<file path="config.mk">
export PLATFORM = asap7
export DESIGN_NAME = draw_sequencer
export DESIGN_NICKNAME = d
export VERILOG_FILES = /design/src/rtl/vga_pkg.sv /design/src/rtl/draw_sequencer_plot_clip_reg.sv /design/src/rtl/draw_sequencer.sv
export SDC_FILE = /design/constraint.sdc
export NUM_CORES = 1
export LEC_CHECK = 0
export ABC_AREA = 1
export BUFFER_PORTS_ARGS = -buffer_cell BUFx2_ASAP7_75t_R
export CORE_MARGIN = 1.2
export CORE_UTILIZATION = 55
export CORNER = TC
export CTS_BUF_LIST = BUFx4_ASAP7_75t_R
export DETAILED_ROUTE_END_ITERATION = 10
export GPL_TIMING_DRIVEN = 0
export PLACE_DENSITY = 0.94
export SKIP_LAST_GASP = 1
export SLEW_MARGIN = 30
export SYNTH_ARGS = -nofsm -noshare
export SYNTH_HDL_FRONTEND = slang
export SYNTH_HIERARCHICAL = 1
export SYNTH_MINIMUM_KEEP_SIZE = 0
export SYNTH_SLANG_ARGS = --single-unit
</file>
<file path="constraint.sdc">
# times in ps, capacitances in fF
create_clock -name clk -period 485 [get_ports clk]
set_clock_uncertainty 5 [all_clocks]
set_input_delay 72.75 -clock clk [delete_from_list [all_inputs] [get_ports clk]]
set_output_delay 72.75 -clock clk [all_outputs]
set_load 10 [all_outputs]
</file>
<file path="src/rtl/vga_pkg.sv">
// Shared VGA framebuffer definitions for the 160x120 drawing path.
// Contents: screen geometry, pixel field types, the sequencer state
// encoding and an on-screen bounds helper.
package vga_pkg;

  localparam int unsigned SCREEN_W = 160;
  localparam int unsigned SCREEN_H = 120;

  typedef logic [2:0] colour_t;
  typedef logic [7:0] xcoord_t;
  typedef logic [6:0] ycoord_t;

  typedef enum logic [1:0] {
    IDLE = 2'd0,
    FILL = 2'd1,
    DRAW = 2'd2,
    DONE = 2'd3
  } seq_state_t;

  // True when (x, y) lies inside the visible framebuffer.
  function automatic logic on_screen(input xcoord_t x, input ycoord_t y);
    return (x < 8'(SCREEN_W)) && (y < 7'(SCREEN_H));
  endfunction

endpackage

</file>
<file path="src/rtl/draw_sequencer_plot_clip_reg.sv">
// plot_clip_reg: registered 2:1 pixel-stream mux feeding the VGA adapter.
// The fill stream is forwarded as-is; the draw stream has its plot strobe
// suppressed when the coordinate is off-screen. Coordinates and colour are
// registered whenever a stream is selected and hold otherwise.
// Ports:
//   clk, rst_n                  clock, synchronous active-low reset
//   clear                       zero the plot counter
//   sel_fill, sel_draw          stream select (at most one high)
//   fill_x/y/c/plot             fill engine pixel stream
//   draw_x/y/c/plot             draw engine pixel stream
//   vga_x/y/colour/plot         registered output to the VGA adapter
//   pix_count                   saturating count of forwarded plots
module plot_clip_reg
  import vga_pkg::*;
(
  input  logic        clk,
  input  logic        rst_n,
  input  logic        clear,
  input  logic        sel_fill,
  input  logic        sel_draw,
  input  logic [7:0]  fill_x,
  input  logic [6:0]  fill_y,
  input  logic [2:0]  fill_c,
  input  logic        fill_plot,
  input  logic [7:0]  draw_x,
  input  logic [6:0]  draw_y,
  input  logic [2:0]  draw_c,
  input  logic        draw_plot,
  output logic [7:0]  vga_x,
  output logic [6:0]  vga_y,
  output logic [2:0]  vga_colour,
  output logic        vga_plot,
  output logic [14:0] pix_count
);

  logic draw_visible;
  logic plot_next;

  assign draw_visible = draw_plot && on_screen(draw_x, draw_y);

  always_comb begin
    plot_next = 1'b0;
    if (sel_fill) begin
      plot_next = fill_plot;
    end else if (sel_draw) begin
      plot_next = draw_visible;
    end
  end

  always_ff @(posedge clk) begin
    if (!rst_n) begin
      vga_x      <= '0;
      vga_y      <= '0;
      vga_colour <= '0;
      vga_plot   <= 1'b0;
      pix_count  <= '0;
    end else begin
      vga_plot <= plot_next;
      if (sel_fill) begin
        vga_x      <= fill_x;
        vga_y      <= fill_y;
        vga_colour <= fill_c;
      end else if (sel_draw) begin
        vga_x      <= draw_x;
        vga_y      <= draw_y;
        vga_colour <= draw_c;
      end
      if (clear) begin
        pix_count <= '0;
      end else if (plot_next && (pix_count != '1)) begin
        pix_count <= pix_count + 15'd1;
      end
    end
  end

endmodule

</file>
<file path="src/rtl/draw_sequencer.sv">
// draw_sequencer: top-level drawing sequencer. On start it clears the
// screen with the fill engine, then runs the shape-draw engine, and merges
// both pixel streams onto one registered, clipped VGA plot port.
// Ports:
//   clk, rst_n                         clock, synchronous active-low reset
//   start                              level run request, held for the run
//   finished                           high once the run has completed
//   fill_rst_n/start/colour, fill_done fill engine control and status
//   fill_x/y/c/plot                    fill engine pixel stream
//   draw_rst_n/start, draw_done        draw engine control and status
//   draw_x/y/c/plot                    draw engine pixel stream
//   vga_x/y/colour/plot                to the VGA adapter
//   pix_count                          plots forwarded in the current run
module draw_sequencer
  import vga_pkg::*;
#(
  parameter logic [2:0] BG_COLOUR = 3'b000
) (
  input  logic        clk,
  input  logic        rst_n,
  input  logic        start,
  output logic        finished,
  output logic        fill_rst_n,
  output logic        fill_start,
  output logic [2:0]  fill_colour,
  input  logic        fill_done,
  input  logic [7:0]  fill_x,
  input  logic [6:0]  fill_y,
  input  logic [2:0]  fill_c,
  input  logic        fill_plot,
  output logic        draw_rst_n,
  output logic        draw_start,
  input  logic        draw_done,
  input  logic [7:0]  draw_x,
  input  logic [6:0]  draw_y,
  input  logic [2:0]  draw_c,
  input  logic        draw_plot,
  output logic [7:0]  vga_x,
  output logic [6:0]  vga_y,
  output logic [2:0]  vga_colour,
  output logic        vga_plot,
  output logic [14:0] pix_count
);

  seq_state_t state;
  seq_state_t state_next;

  logic sel_fill;
  logic sel_draw;
  logic clear_count;

  always_comb begin
    state_next = state;
    unique case (state)
      IDLE: if (start) state_next = FILL;
      FILL: begin
        if (!start)         state_next = IDLE;
        else if (fill_done) state_next = DRAW;
      end
      DRAW: begin
        if (!start)         state_next = IDLE;
        else if (draw_done) state_next = DONE;
      end
      DONE: if (!start) state_next = IDLE;
      default: state_next = IDLE;
    endcase
  end

  always_ff @(posedge clk) begin
    if (!rst_n) begin
      state <= IDLE;
    end else begin
      state <= state_next;
    end
  end

  // Engine controls decode straight from the state register, so an engine
  // is released from reset only one edge after its state is entered.
  assign fill_rst_n  = (state == FILL);
  assign fill_start  = (state == FILL);
  assign draw_rst_n  = (state == DRAW);
  assign draw_start  = (state == DRAW);
  assign finished    = (state == DONE);
  assign fill_colour = BG_COLOUR;

  // Gating the select with start makes an abort win over a same-cycle
  // engine pixel: the pixel presented while start falls is dropped.
  assign sel_fill    = (state == FILL) && start;
  assign sel_draw    = (state == DRAW) && start;
  assign clear_count = (state == IDLE) && start;

  plot_clip_reg u_plot_clip_reg (
    .clk        (clk),
    .rst_n      (rst_n),
    .clear      (clear_count),
    .sel_fill   (sel_fill),
    .sel_draw   (sel_draw),
    .fill_x     (fill_x),
    .fill_y     (fill_y),
    .fill_c     (fill_c),
    .fill_plot  (fill_plot),
    .draw_x     (draw_x),
    .draw_y     (draw_y),
    .draw_c     (draw_c),
    .draw_plot  (draw_plot),
    .vga_x      (vga_x),
    .vga_y      (vga_y),
    .vga_colour (vga_colour),
    .vga_plot   (vga_plot),
    .pix_count  (pix_count)
  );

endmodule

</file>
==> results.sh, run 1 <==
export IMPL_grt_pass1_vias=2725
export IMPL_yosysUniqueCellTypes=25
export IMPL_place_ws_ps=149
export IMPL_initial_core_util=0.582
export IMPL_final_nets=426
export IMPL_cpPeakStageDelay_ps=84
export IMPL_final_min_period_over_clock_period=0.694
export IMPL_finalCriticalPeriod_ps=337
export IMPL_cp_cell_sequence="NOR2x2 -> NAND2x1 -> INVx1 -> INVx2 -> NAND3x1 -> NOR2x1 -> AOI21x1 -> NOR2x2 -> BUFx6f -> OAI21x1 -> AOI21x1"
export IMPL_seq_power_share=0.401
export IMPL_crit_path_end_kind="flop"
export IMPL_via_per_inst=6.10
export IMPL_worstPathRequired_ps=521
export IMPL_clock_sinks=36
export IMPL_gp_congestion=0.562
export IMPL_grt_pass1_wl_um=1140
export IMPL_cts_tree="done"
export IMPL_vias=2683
export IMPL_setup_violations=0
export IMPL_placed_area_sq_um=42.0
export IMPL_rsz0062_at_grt="no"
export IMPL_status="finished clean"
export IMPL_dp_hpwl_um=565
export IMPL_overflow=0
export IMPL_max_cap_violations=0
export IMPL_critical_path_arrival_ps=373
export IMPL_firstDrtPassIters=4
export IMPL_clockBufferDepth=2
export IMPL_fp_dieW_um=10.3
export IMPL_wl_per_cell_um=1.54
export IMPL_ant_nets=0
export IMPL_max_slew_margin=0.762
export IMPL_hold_buffers=0
export IMPL_path_class="reg2reg"
export IMPL_antenna_cells=0
export IMPL_crit_path_max_fanout=10
export IMPL_cts_root_buf="BUFx4"
export IMPL_power_leakage_nw=39.1
export IMPL_clk_latency_ps=55
export IMPL_power_switching_w=0.0000977
export IMPL_route_detailed_drc=0
export IMPL_synth_yosys_warnings=33
export IMPL_pwr_share_comb=0.388
export IMPL_regArea_sq_um=10.5
export IMPL_p_int_w=0.000156
export IMPL_path_delay_family="simple AND/OR/NAND/NOR gates"
export IMPL_drive_above_1_share=0.417
export IMPL_power_switching_share=0.385
export IMPL_drtIter0Drc=52
export IMPL_port_buffers=80
export IMPL_multi_input_area_sq_um=20.0
export IMPL_n_fill_cell=317
export IMPL_startpoint_type="flop"
export IMPL_fin_area_sq_um=42.7
export IMPL_io_pins=85
export IMPL_fin_total_pwr_w=0.000254
export IMPL_drt_wl_total_um=678
export IMPL_hold_class="in2reg"
export IMPL_syn_to_final_growth_pct=24.1
export IMPL_rows=28
export IMPL_die_area_sq_um=106
export IMPL_path_clk_slew_ps=22
export IMPL_postSynthAreaPerCell_sq_um=0.117
export IMPL_numCtsBuffers=5
export IMPL_htree_levels=2
export IMPL_syn_area_sq_um=34.4
export IMPL_irDropWorstVdd_uv=2010
export IMPL_dieHeight_um=10.3
export IMPL_cellPowerDensity_nw_per_um2=5940
export IMPL_cts_resized=0
export IMPL_drv_slew=0
export IMPL_hold_ws_ps=33.0
export IMPL_final_cell_mix="BUFx2, INVx1, NAND2x1"
export IMPL_hold_viol=0
export IMPL_clkPwrFrac=0.211
export IMPL_fmax_mhz=2970
export IMPL_critPathSlowestCell="DFFHQNx1"
export IMPL_postCtsSetupBuffers=0
export IMPL_grt_usage=0.0805
export IMPL_core_area_sq_um=59.2
export IMPL_finalSetupTns_ps=0
export IMPL_syn_inst=294
export IMPL_grt_start_max_net_pins=12
export IMPL_finalWorstSetupSlack_ps=148
export IMPL_ys_seq_area_frac=0.305
export IMPL_synth_seq_cells=36
export IMPL_cp_num_buf_inv=3
export IMPL_final_common_cell="BUFx2"
export IMPL_worstMarginPinSlew_ps=76.2
[through the flow]
stage | utilization | instances
finish | 0.722 | 440
global route | 0.722 | 440
CTS | 0.722 | 440
global placement | 0.709 | 432
floorplan | - | 296
detailed placement | 0.709 | 432
[worst paths after layout]
check | slack [ps] | end | startpoint | depth (start not counted)
setup / recovery | 148 | u_plot_clip_reg/pix_count[12] | state[0] | 11
hold reg to reg | 56 | u_plot_clip_reg/pix_count[14] | u_plot_clip_reg/pix_count[14] | 1
hold / removal | 33 | state[0] | rst_n | 3
setup reg to reg | 148 | u_plot_clip_reg/pix_count[12] | state[0] | 11
[registers in the layout (all words and copies together) (netlist names)]
register                    cells
state                           2
u_plot_clip_reg/vga_plot        1
u_plot_clip_reg/vga_y           7
u_plot_clip_reg/vga_x           8
u_plot_clip_reg/pix_count      15
u_plot_clip_reg/vga_colour      3
[area by class of cell]
class                      count  area share
timing repair buffer          80       0.137
sequential                    36       0.246
multi-input combinational    189       0.467
buffer                        18      0.0365
tap                           56      0.0382
clock inverter                 2     0.00307
inverter                      50      0.0553
clock buffer                   6      0.0143
tie                            3     0.00307
[power groups by stage]
stage | Combinational [W] | Clock [W] | Sequential (W)
final | 0.0000985 | 0.0000536 | 0.000102
after global routing | 0.000102 | 0.0000572 | 0.000102
after CTS | 0.0000989 | 0.0000545 | 0.000102
after detailed placement | 0.0000987 | 0 | 0.000106
after global placement | 0.0000978 | 0 | 0.000106
after floorplan | 0.0000796 | 0 | 0.000105
[cells in the mapped netlist]
cell | number | area (sq um)
BUFx3 | 2 | 0.175
BUFx2 | 13 | 0.948
AND3x1 | 22 | 1.92
DFFHQNx1 | 36 | 10.5
XOR2x2 | 8 | 1.28
AND2x2 | 8 | 0.700
INVx1 | 41 | 1.79
NAND2x1 | 40 | 3.50
AO22x1 | 17 | 2.23
OA21x2 | 18 | 1.84
NOR3x1 | 2 | 0.321
AO21x1 | 2 | 0.175
TIELOx1 | 1 | 0.0437
OA211x2 | 1 | 0.117
NAND2x2 | 4 | 0.583
OR3x1 | 1 | 0.0875
INVx2 | 7 | 0.408
NOR2x2 | 6 | 0.875
OAI21x1 | 6 | 0.700
INVx4 | 1 | 0.0875
AOI21x1 | 21 | 2.45
BUFx6f | 3 | 0.437
INVx3 | 1 | 0.0729
NOR2x1 | 29 | 2.54
NAND3x1 | 4 | 0.642
[per-layer routing]
layer | vias to the layer above | global-route usage | routed length [um]
M7 | - | 0 | 0
M2 | 1342 | 0.150 | 231
M5 | 0 | 0.0555 | 73
M6 | 0 | 0 | 0
M3 | 168 | 0.161 | 321
M4 | 74 | 0.0268 | 51
M1 | 1099 | - | -
[logic make-up after synthesis]
logic type      share of synthesized area
other cells                       0.00127
xor+xnor                           0.0373
flops                               0.305
buf+inv                             0.114
simple gates                        0.324
compound gates                      0.218
[worst min-delay path: cells and delay by family]
| family | cells | cell delay (ps) |
|---|---|---|
| compound gates | 1 | 9 |
| buf+inv | 2 | 26 |
(Power assumes the default switching activity.)
==> run 2, diff against run 1 <==
Settings changed: ABC_AREA 1 to 0, CORE_UTILIZATION 55 to 47, PLACE_DENSITY 0.94 to 0.89.
Clock period 485 ps to 302 ps, I/O delays scaled along.
==> run 2 against run 1 <==
Core utilization decreased by 7.7 points. Critical endpoint is now u_plot_clip_reg/pix_count[13]. Global-route usage decreased by 0.43 points. Final cell count decreased by 11%. Combinational power decreased by 31%. Clock power increased by 66%. Highest routed layer unchanged. Hold slack got worse by 29 ps.
==> results.sh, run 2 <==
export IMPL_ant_nets=0
export IMPL_whs_path_depth=2
export IMPL_cp_cell_sequence="INVx2 -> AND3x1 -> BUFx6f -> NAND2x1 -> OR4x1 -> AND2x4 -> BUFx12f -> BUFx12f -> OR3x1 -> NAND2x1"
export IMPL_postSynthAreaPerCell_sq_um=0.119
export IMPL_fin_total_pwr_w=0.000306
export IMPL_yosysUniqueCellTypes=32
export IMPL_gp_congestion=0.531
export IMPL_final_min_period_over_clock_period=0.977
export IMPL_hold_class="in2reg"
export IMPL_regArea_sq_um=10.5
export IMPL_irDropWorstVdd_uv=2830
export IMPL_synth_commonest_cells="INVx1, DFFHQNx1, OA211x2, OR3x1, AND2x2"
export IMPL_grt_usage=0.0761
export IMPL_vias=2428
export IMPL_clockBufferDepth=2
export IMPL_multi_input_area_sq_um=14.5
export IMPL_reg_top3="u_plot_clip_reg/pix_count (15), u_plot_clip_reg/vga_x (8), u_plot_clip_reg/vga_y (7)"
export IMPL_synth_compound_area_share=0.191
export IMPL_wl_m2_um=231
export IMPL_crit_path_max_fanout=10
export IMPL_m3_length_um=301
export IMPL_yosysMostFrequentCell="INVx1"
export IMPL_max_slew_margin=0.816
export IMPL_final_common_cell="BUFx2"
export IMPL_drive_above_1_share=0.527
export IMPL_route_detailed_drc=0
export IMPL_hold_viol=0
export IMPL_crit_start="state[1]"
export IMPL_cpPeakStageDelay_ps=60
export IMPL_rows=28
export IMPL_dp_hpwl_um=516
export IMPL_synth_yosys_warnings=33
export IMPL_drv_slew=0
export IMPL_syn_to_final_growth_pct=32.4
export IMPL_synth_area_leaders="DFFHQNx1, OA211x2, OR3x1, AND2x2, NOR2x1"
export IMPL_finalCriticalPeriod_ps=295
export IMPL_startpoint_type="flop"
export IMPL_rr_worst_depth=10
export IMPL_initial_core_util=0.487
export IMPL_synth_top_area_frac=0.369
export IMPL_critical_path_arrival_ps=334
export IMPL_die_area_sq_um=104
export IMPL_clk_latency_ps=54
export IMPL_cts_tree="done"
export IMPL_hold_ws_ps=3.49
export IMPL_cp_num_buf_inv=4
export IMPL_final_nets=378
export IMPL_overflow=0
export IMPL_syn_area_sq_um=28.4
export IMPL_holdPathEnd="state[0]"
export IMPL_drt_wl_total_um=660
export IMPL_async_flop_share=0
export IMPL_top_register="u_plot_clip_reg/pix_count"
export IMPL_path_class="reg2reg"
export IMPL_ys_seq_area_frac=0.369
export IMPL_rsz0062_at_grt="yes"
export IMPL_hold_path_startpoint="start"
export IMPL_power_leakage_nw=39.5
export IMPL_status="finished clean"
export IMPL_io_pins=85
export IMPL_wl_m4_um=67
export IMPL_critPathSlowestCell="DFFHQNx1"
export IMPL_firstDrtPassIters=2
export IMPL_r2r_start="state[1]"
export IMPL_synth_comb_area_leader="simple AND/OR/NAND/NOR gates"
export IMPL_synthXorXnorAreaFrac=0.00564
export IMPL_via_per_inst=6.19
export IMPL_clock_sinks=36
export IMPL_cellPowerDensity_nw_per_um2=8140
export IMPL_grt_pass1_wl_um=1000
export IMPL_fmax_mhz=3390
export IMPL_grt_pass1_vias=2276
export IMPL_largest_reg_flops=15
export IMPL_r2r_end="u_plot_clip_reg/pix_count[13]"
export IMPL_port_buffers=81
export IMPL_antenna_cells=0
export IMPL_cts_root_buf="BUFx4"
export IMPL_max_cap_violations=0
export IMPL_dieHeight_um=10.2
export IMPL_crit_path_end_kind="flop"
export IMPL_htree_levels=2
export IMPL_numCtsBuffers=5
export IMPL_finalSetupTns_ps=0
export IMPL_wl_per_cell_um=1.68
export IMPL_final_cell_mix="BUFx2, INVx1, DFFHQNx1"
export IMPL_fin_area_sq_um=37.6
export IMPL_final_core_util=0.644
export IMPL_fp_dieW_um=10.2
export IMPL_worstMarginPinSlew_ps=59.0
export IMPL_worstPathRequired_ps=341
export IMPL_synth_seq_cells=36
export IMPL_syn_inst=239
export IMPL_drtIter0Drc=67
export IMPL_placed_area_sq_um=36.2
export IMPL_yosys_area_share_simple=0.313
export IMPL_yosysTopAreaCell="DFFHQNx1"
export IMPL_synth_main_ff_cell="DFFHQNx1"
export IMPL_timing_reg2reg_setup_slack_ps=7
export IMPL_setup_violations=0
export IMPL_core_area_sq_um=58.4
export IMPL_path_clk_slew_ps=22
export IMPL_path_delay_family="simple AND/OR/NAND/NOR gates"
export IMPL_synth_fa_ha_area_frac=0
export IMPL_n_fill_cell=346
export IMPL_grt_start_max_net_pins=11
[run 2: cell count changes in the layout (fill, tap and decap cells not counted), sizes merged, moves of 11 or more]
| cell | delta |
|---|---|
| NAND2 | -40 |
| OA211 | +28 |
| OR3 | +28 |
| AOI21 | -21 |
| OA21 | -17 |
| AND3 | -16 |
| AO22 | -16 |
| AND2 | +15 |
| NOR2 | -13 |
| INV | -11 |
[run 2: stage by stage]
| step | instances | worst slack [ps] |
|---|---|---|
| after floorplan | 241 | -7.95 |
| after global placement | 378 | -21.6 |
| after detailed placement | 378 | -26.7 |
| after CTS | 390 | 0.194 |
| after global routing | 392 | -1.54 |
| final | 392 | 7.01 |
[run 2: what timing repair did]
action                                  4_1_cts  5_1_grt
hold buffers                                  0        0
pin swaps                                     0        1
gates resized for setup                       1        2
endpoints found under the setup margin       15        8
setup buffers                                 4        2
hold endpoints to repair                      0        0
[run 2: kinds of logic (layout without fill, tap and decap cells)]
family	after synthesis	in the layout
AOI/OAI and AO/OA	46	46
xor gates and xnor gates	1	1
buffers and inverters	58	153
DFF	36	36
other	1	3
and+or+nand+nor	97	97
[run 2: worst max path at each step]
stage | slack (ps) | cells past startpoint | end
2_1_floorplan | -8 | 10 | u_plot_clip_reg/pix_count[13]
3_3_place_gp | -22 | 10 | u_plot_clip_reg/pix_count[13]
3_5_place_dp | -27 | 10 | u_plot_clip_reg/pix_count[13]
4_1_cts | 0.2 | 10 | u_plot_clip_reg/pix_count[13]
5_1_grt | -2 | 10 | u_plot_clip_reg/pix_count[13]
6_report | 7 | 10 | u_plot_clip_reg/pix_count[13]
[run 2: metal layers]
metal	vias to the layer above	track usage	part of all wire
M7	-	0	0
M6	0	0	0
M5	0	0.0391	0.091
M4	64	0.0276	0.10
M3	166	0.153	0.46
M2	1217	0.152	0.35
M1	981	-	-
[run 2: cell type report]
cell class,instances,area share
buffer,18,0.0473
clock buffer,7,0.0190
clock inverter,1,0.00155
inverter,40,0.0481
multi-input combinational,144,0.385
sequential,36,0.279
tap,56,0.0434
tie,3,0.00349
timing repair buffer,87,0.172
[run 2: worst register-to-register path, stage by stage, from the launching register on]
cell and delay [ps]:
DFFHQNx1 60, INVx2 13, AND3x1 28, BUFx6f 20
NAND2x1 9, OR4x1 44, AND2x4 25, BUFx12f 20
BUFx12f 21, OR3x1 29, NAND2x1 11
[run 2: report_power, final]
part	internal [W]	leakage (nW)	switching [W]	total, W
clock	0.0000424	0.887	0.0000464	0.0000888
combinational	0.0000289	30.6	0.0000386	0.0000675
sequential	0.000147	8.01	0.00000331	0.000150
total	0.000218	39.5	0.0000883	0.000306
==> run 3, diff against run 2 <==
Settings changed: RECOVER_POWER set to 100.
==> run 3 against run 2 <==
Routed wire length unchanged. Cell area about the same. Worst setup slack is the same. Sequential share of layout area is essentially flat. Count of clock-buffer cells in the layout is the same. Total power barely moved. Die area stayed put. Core utilization about the same. Clock power barely moved. Sequential power about the same. Critical path type unchanged. Largest cell class unchanged. Highest routed layer unchanged.
==> results.sh, run 3 (synthesized netlist as in run 2, its figures left out) <==
export IMPL_grt_pass1_wl_um=1000
export IMPL_finalSetupTns_ps=0
export IMPL_grt_usage=0.0761
export IMPL_hold_ws_ps=3.49
export IMPL_path_class="reg2reg"
export IMPL_gp_congestion=0.531
export IMPL_route_detailed_drc=0
export IMPL_final_common_cell="BUFx2"
export IMPL_largest_reg_flops=15
export IMPL_status="finished clean"
export IMPL_rsz0062_at_grt="yes"
export IMPL_critPathSlowestCell="DFFHQNx1"
export IMPL_clockBufferDepth=2
export IMPL_dieHeight_um=10.2
export IMPL_vias=2427
export IMPL_dp_hpwl_um=516
export IMPL_rows=28
export IMPL_top_register="u_plot_clip_reg/pix_count"
export IMPL_power_switching_share=0.288
export IMPL_cp_cell_sequence="INVx2 -> AND3x1 -> BUFx6f -> NAND2x1 -> OR4x1 -> AND2x4 -> BUFx12f -> BUFx12f -> OR3x1 -> NAND2x1"
export IMPL_clk_latency_ps=54
export IMPL_fp_dieW_um=10.2
export IMPL_final_cell_mix="BUFx2, INVx1, DFFHQNx1"
export IMPL_power_leakage_nw=39.5
export IMPL_placed_area_sq_um=36.2
export IMPL_final_nets=378
export IMPL_n_fill_cell=346
export IMPL_clkPwrFrac=0.290
export IMPL_hold_viol=0
export IMPL_irDropWorstVdd_uv=2830
export IMPL_numCtsBuffers=5
export IMPL_ant_nets=0
export IMPL_drive_above_1_share=0.527
export IMPL_drtIter0Drc=67
export IMPL_drt_wl_total_um=660
export IMPL_drv_slew=0
export IMPL_fin_total_pwr_w=0.000306
export IMPL_crit_path_max_fanout=10
export IMPL_crit_path_end_kind="flop"
export IMPL_initial_core_util=0.487
export IMPL_setup_violations=0
export IMPL_reg_top3="u_plot_clip_reg/pix_count (15), u_plot_clip_reg/vga_x (8), u_plot_clip_reg/vga_y (7)"
export IMPL_power_switching_w=0.0000883
export IMPL_port_buffers=81
export IMPL_cpPeakStageDelay_ps=60
export IMPL_clock_sinks=36
export IMPL_startpoint_type="flop"
export IMPL_cts_tree="done"
export IMPL_pwr_share_comb=0.220
export IMPL_cp_num_buf_inv=4
export IMPL_final_min_period_over_clock_period=0.977
export IMPL_hold_class="in2reg"
export IMPL_wl_per_cell_um=1.68
export IMPL_io_pins=85
export IMPL_antenna_cells=0
export IMPL_cellPowerDensity_nw_per_um2=8140
export IMPL_fmax_mhz=3390
export IMPL_path_clk_slew_ps=22
export IMPL_p_int_w=0.000218
export IMPL_path_delay_family="simple AND/OR/NAND/NOR gates"
export IMPL_cts_root_buf="BUFx4"
export IMPL_worstPathRequired_ps=341
export IMPL_seq_power_share=0.490
export IMPL_critical_path_arrival_ps=334
export IMPL_syn_to_final_growth_pct=32.3
export IMPL_via_per_inst=6.19
export IMPL_fin_area_sq_um=37.6
export IMPL_core_area_sq_um=58.4
export IMPL_max_slew_margin=0.816
export IMPL_max_cap_violations=0
export IMPL_grt_start_max_net_pins=11
export IMPL_finalCriticalPeriod_ps=295
export IMPL_overflow=0
export IMPL_die_area_sq_um=104
export IMPL_firstDrtPassIters=2
export IMPL_hold_buffers=0
export IMPL_htree_levels=2
export IMPL_grt_pass1_vias=2276
export IMPL_worstMarginPinSlew_ps=58.9
==> run 3: cell types whose count changed in the layout (fill, tap and decap cells not counted) <==
cell   before  now
BUFx2      95   96
BUFx3       6    5
==> run 3: per-stage QoR <==
| stage | util | setup slack (ps) | instances |
|---|---|---|---|
| 2_1_floorplan | - | -7.95 | 241 |
| 3_3_place_gp | 0.620 | -21.6 | 378 |
| 3_5_place_dp | 0.620 | -26.7 | 378 |
| 4_1_cts | 0.640 | 0.194 | 390 |
| 5_1_grt | 0.644 | -1.54 | 392 |
| 6_report | 0.644 | 7.01 | 392 |
==> run 3: layout make-up <==
cell class	instances	area, sq um	share of cell area
multi-input combinational	144	14.5	0.385
sequential	36	10.5	0.280
timing repair buffer	87	6.47	0.172
inverter	40	1.81	0.0481
buffer	18	1.78	0.0473
tap	56	1.63	0.0434
clock buffer	7	0.714	0.0190
tie	3	0.131	0.00349
clock inverter	1	0.0583	0.00155
==> run 3: worst paths after layout <==
kind | depth (start not counted) | endpoint | start | slack, ps
max | 10 | u_plot_clip_reg/pix_count[13] | state[1] | 7
max reg2reg | 10 | u_plot_clip_reg/pix_count[13] | state[1] | 7
min reg2reg | 1 | u_plot_clip_reg/pix_count[14] | u_plot_clip_reg/pix_count[14] | 60
min | 2 | state[0] | start | 3
==> run 3: per-layer routing <==
layer | wire (um) | track usage | share of wire
M7 | 0 | 0 | 0
M6 | 0 | 0 | 0
M5 | 60 | 0.0391 | 0.091
M4 | 67 | 0.0276 | 0.10
M3 | 301 | 0.153 | 0.46
M2 | 231 | 0.152 | 0.35
==> run 3: what timing repair did <==
| action | CTS | global route |
|---|---|---|
| pin swaps | 0 | 1 |
| gates resized for setup | 1 | 2 |
| setup buffers | 4 | 2 |
| endpoints found under the setup margin | 15 | 8 |
==> run 3: power groups by stage <==
stage                     registers, W  logic [W]  clock network [W]
after global routing          0.000150  0.0000697          0.0000936
after CTS                     0.000150  0.0000674          0.0000885
after floorplan               0.000156  0.0000471                  0
final                         0.000150  0.0000674          0.0000888
after detailed placement      0.000156  0.0000657                  0
after global placement        0.000156  0.0000652                  0
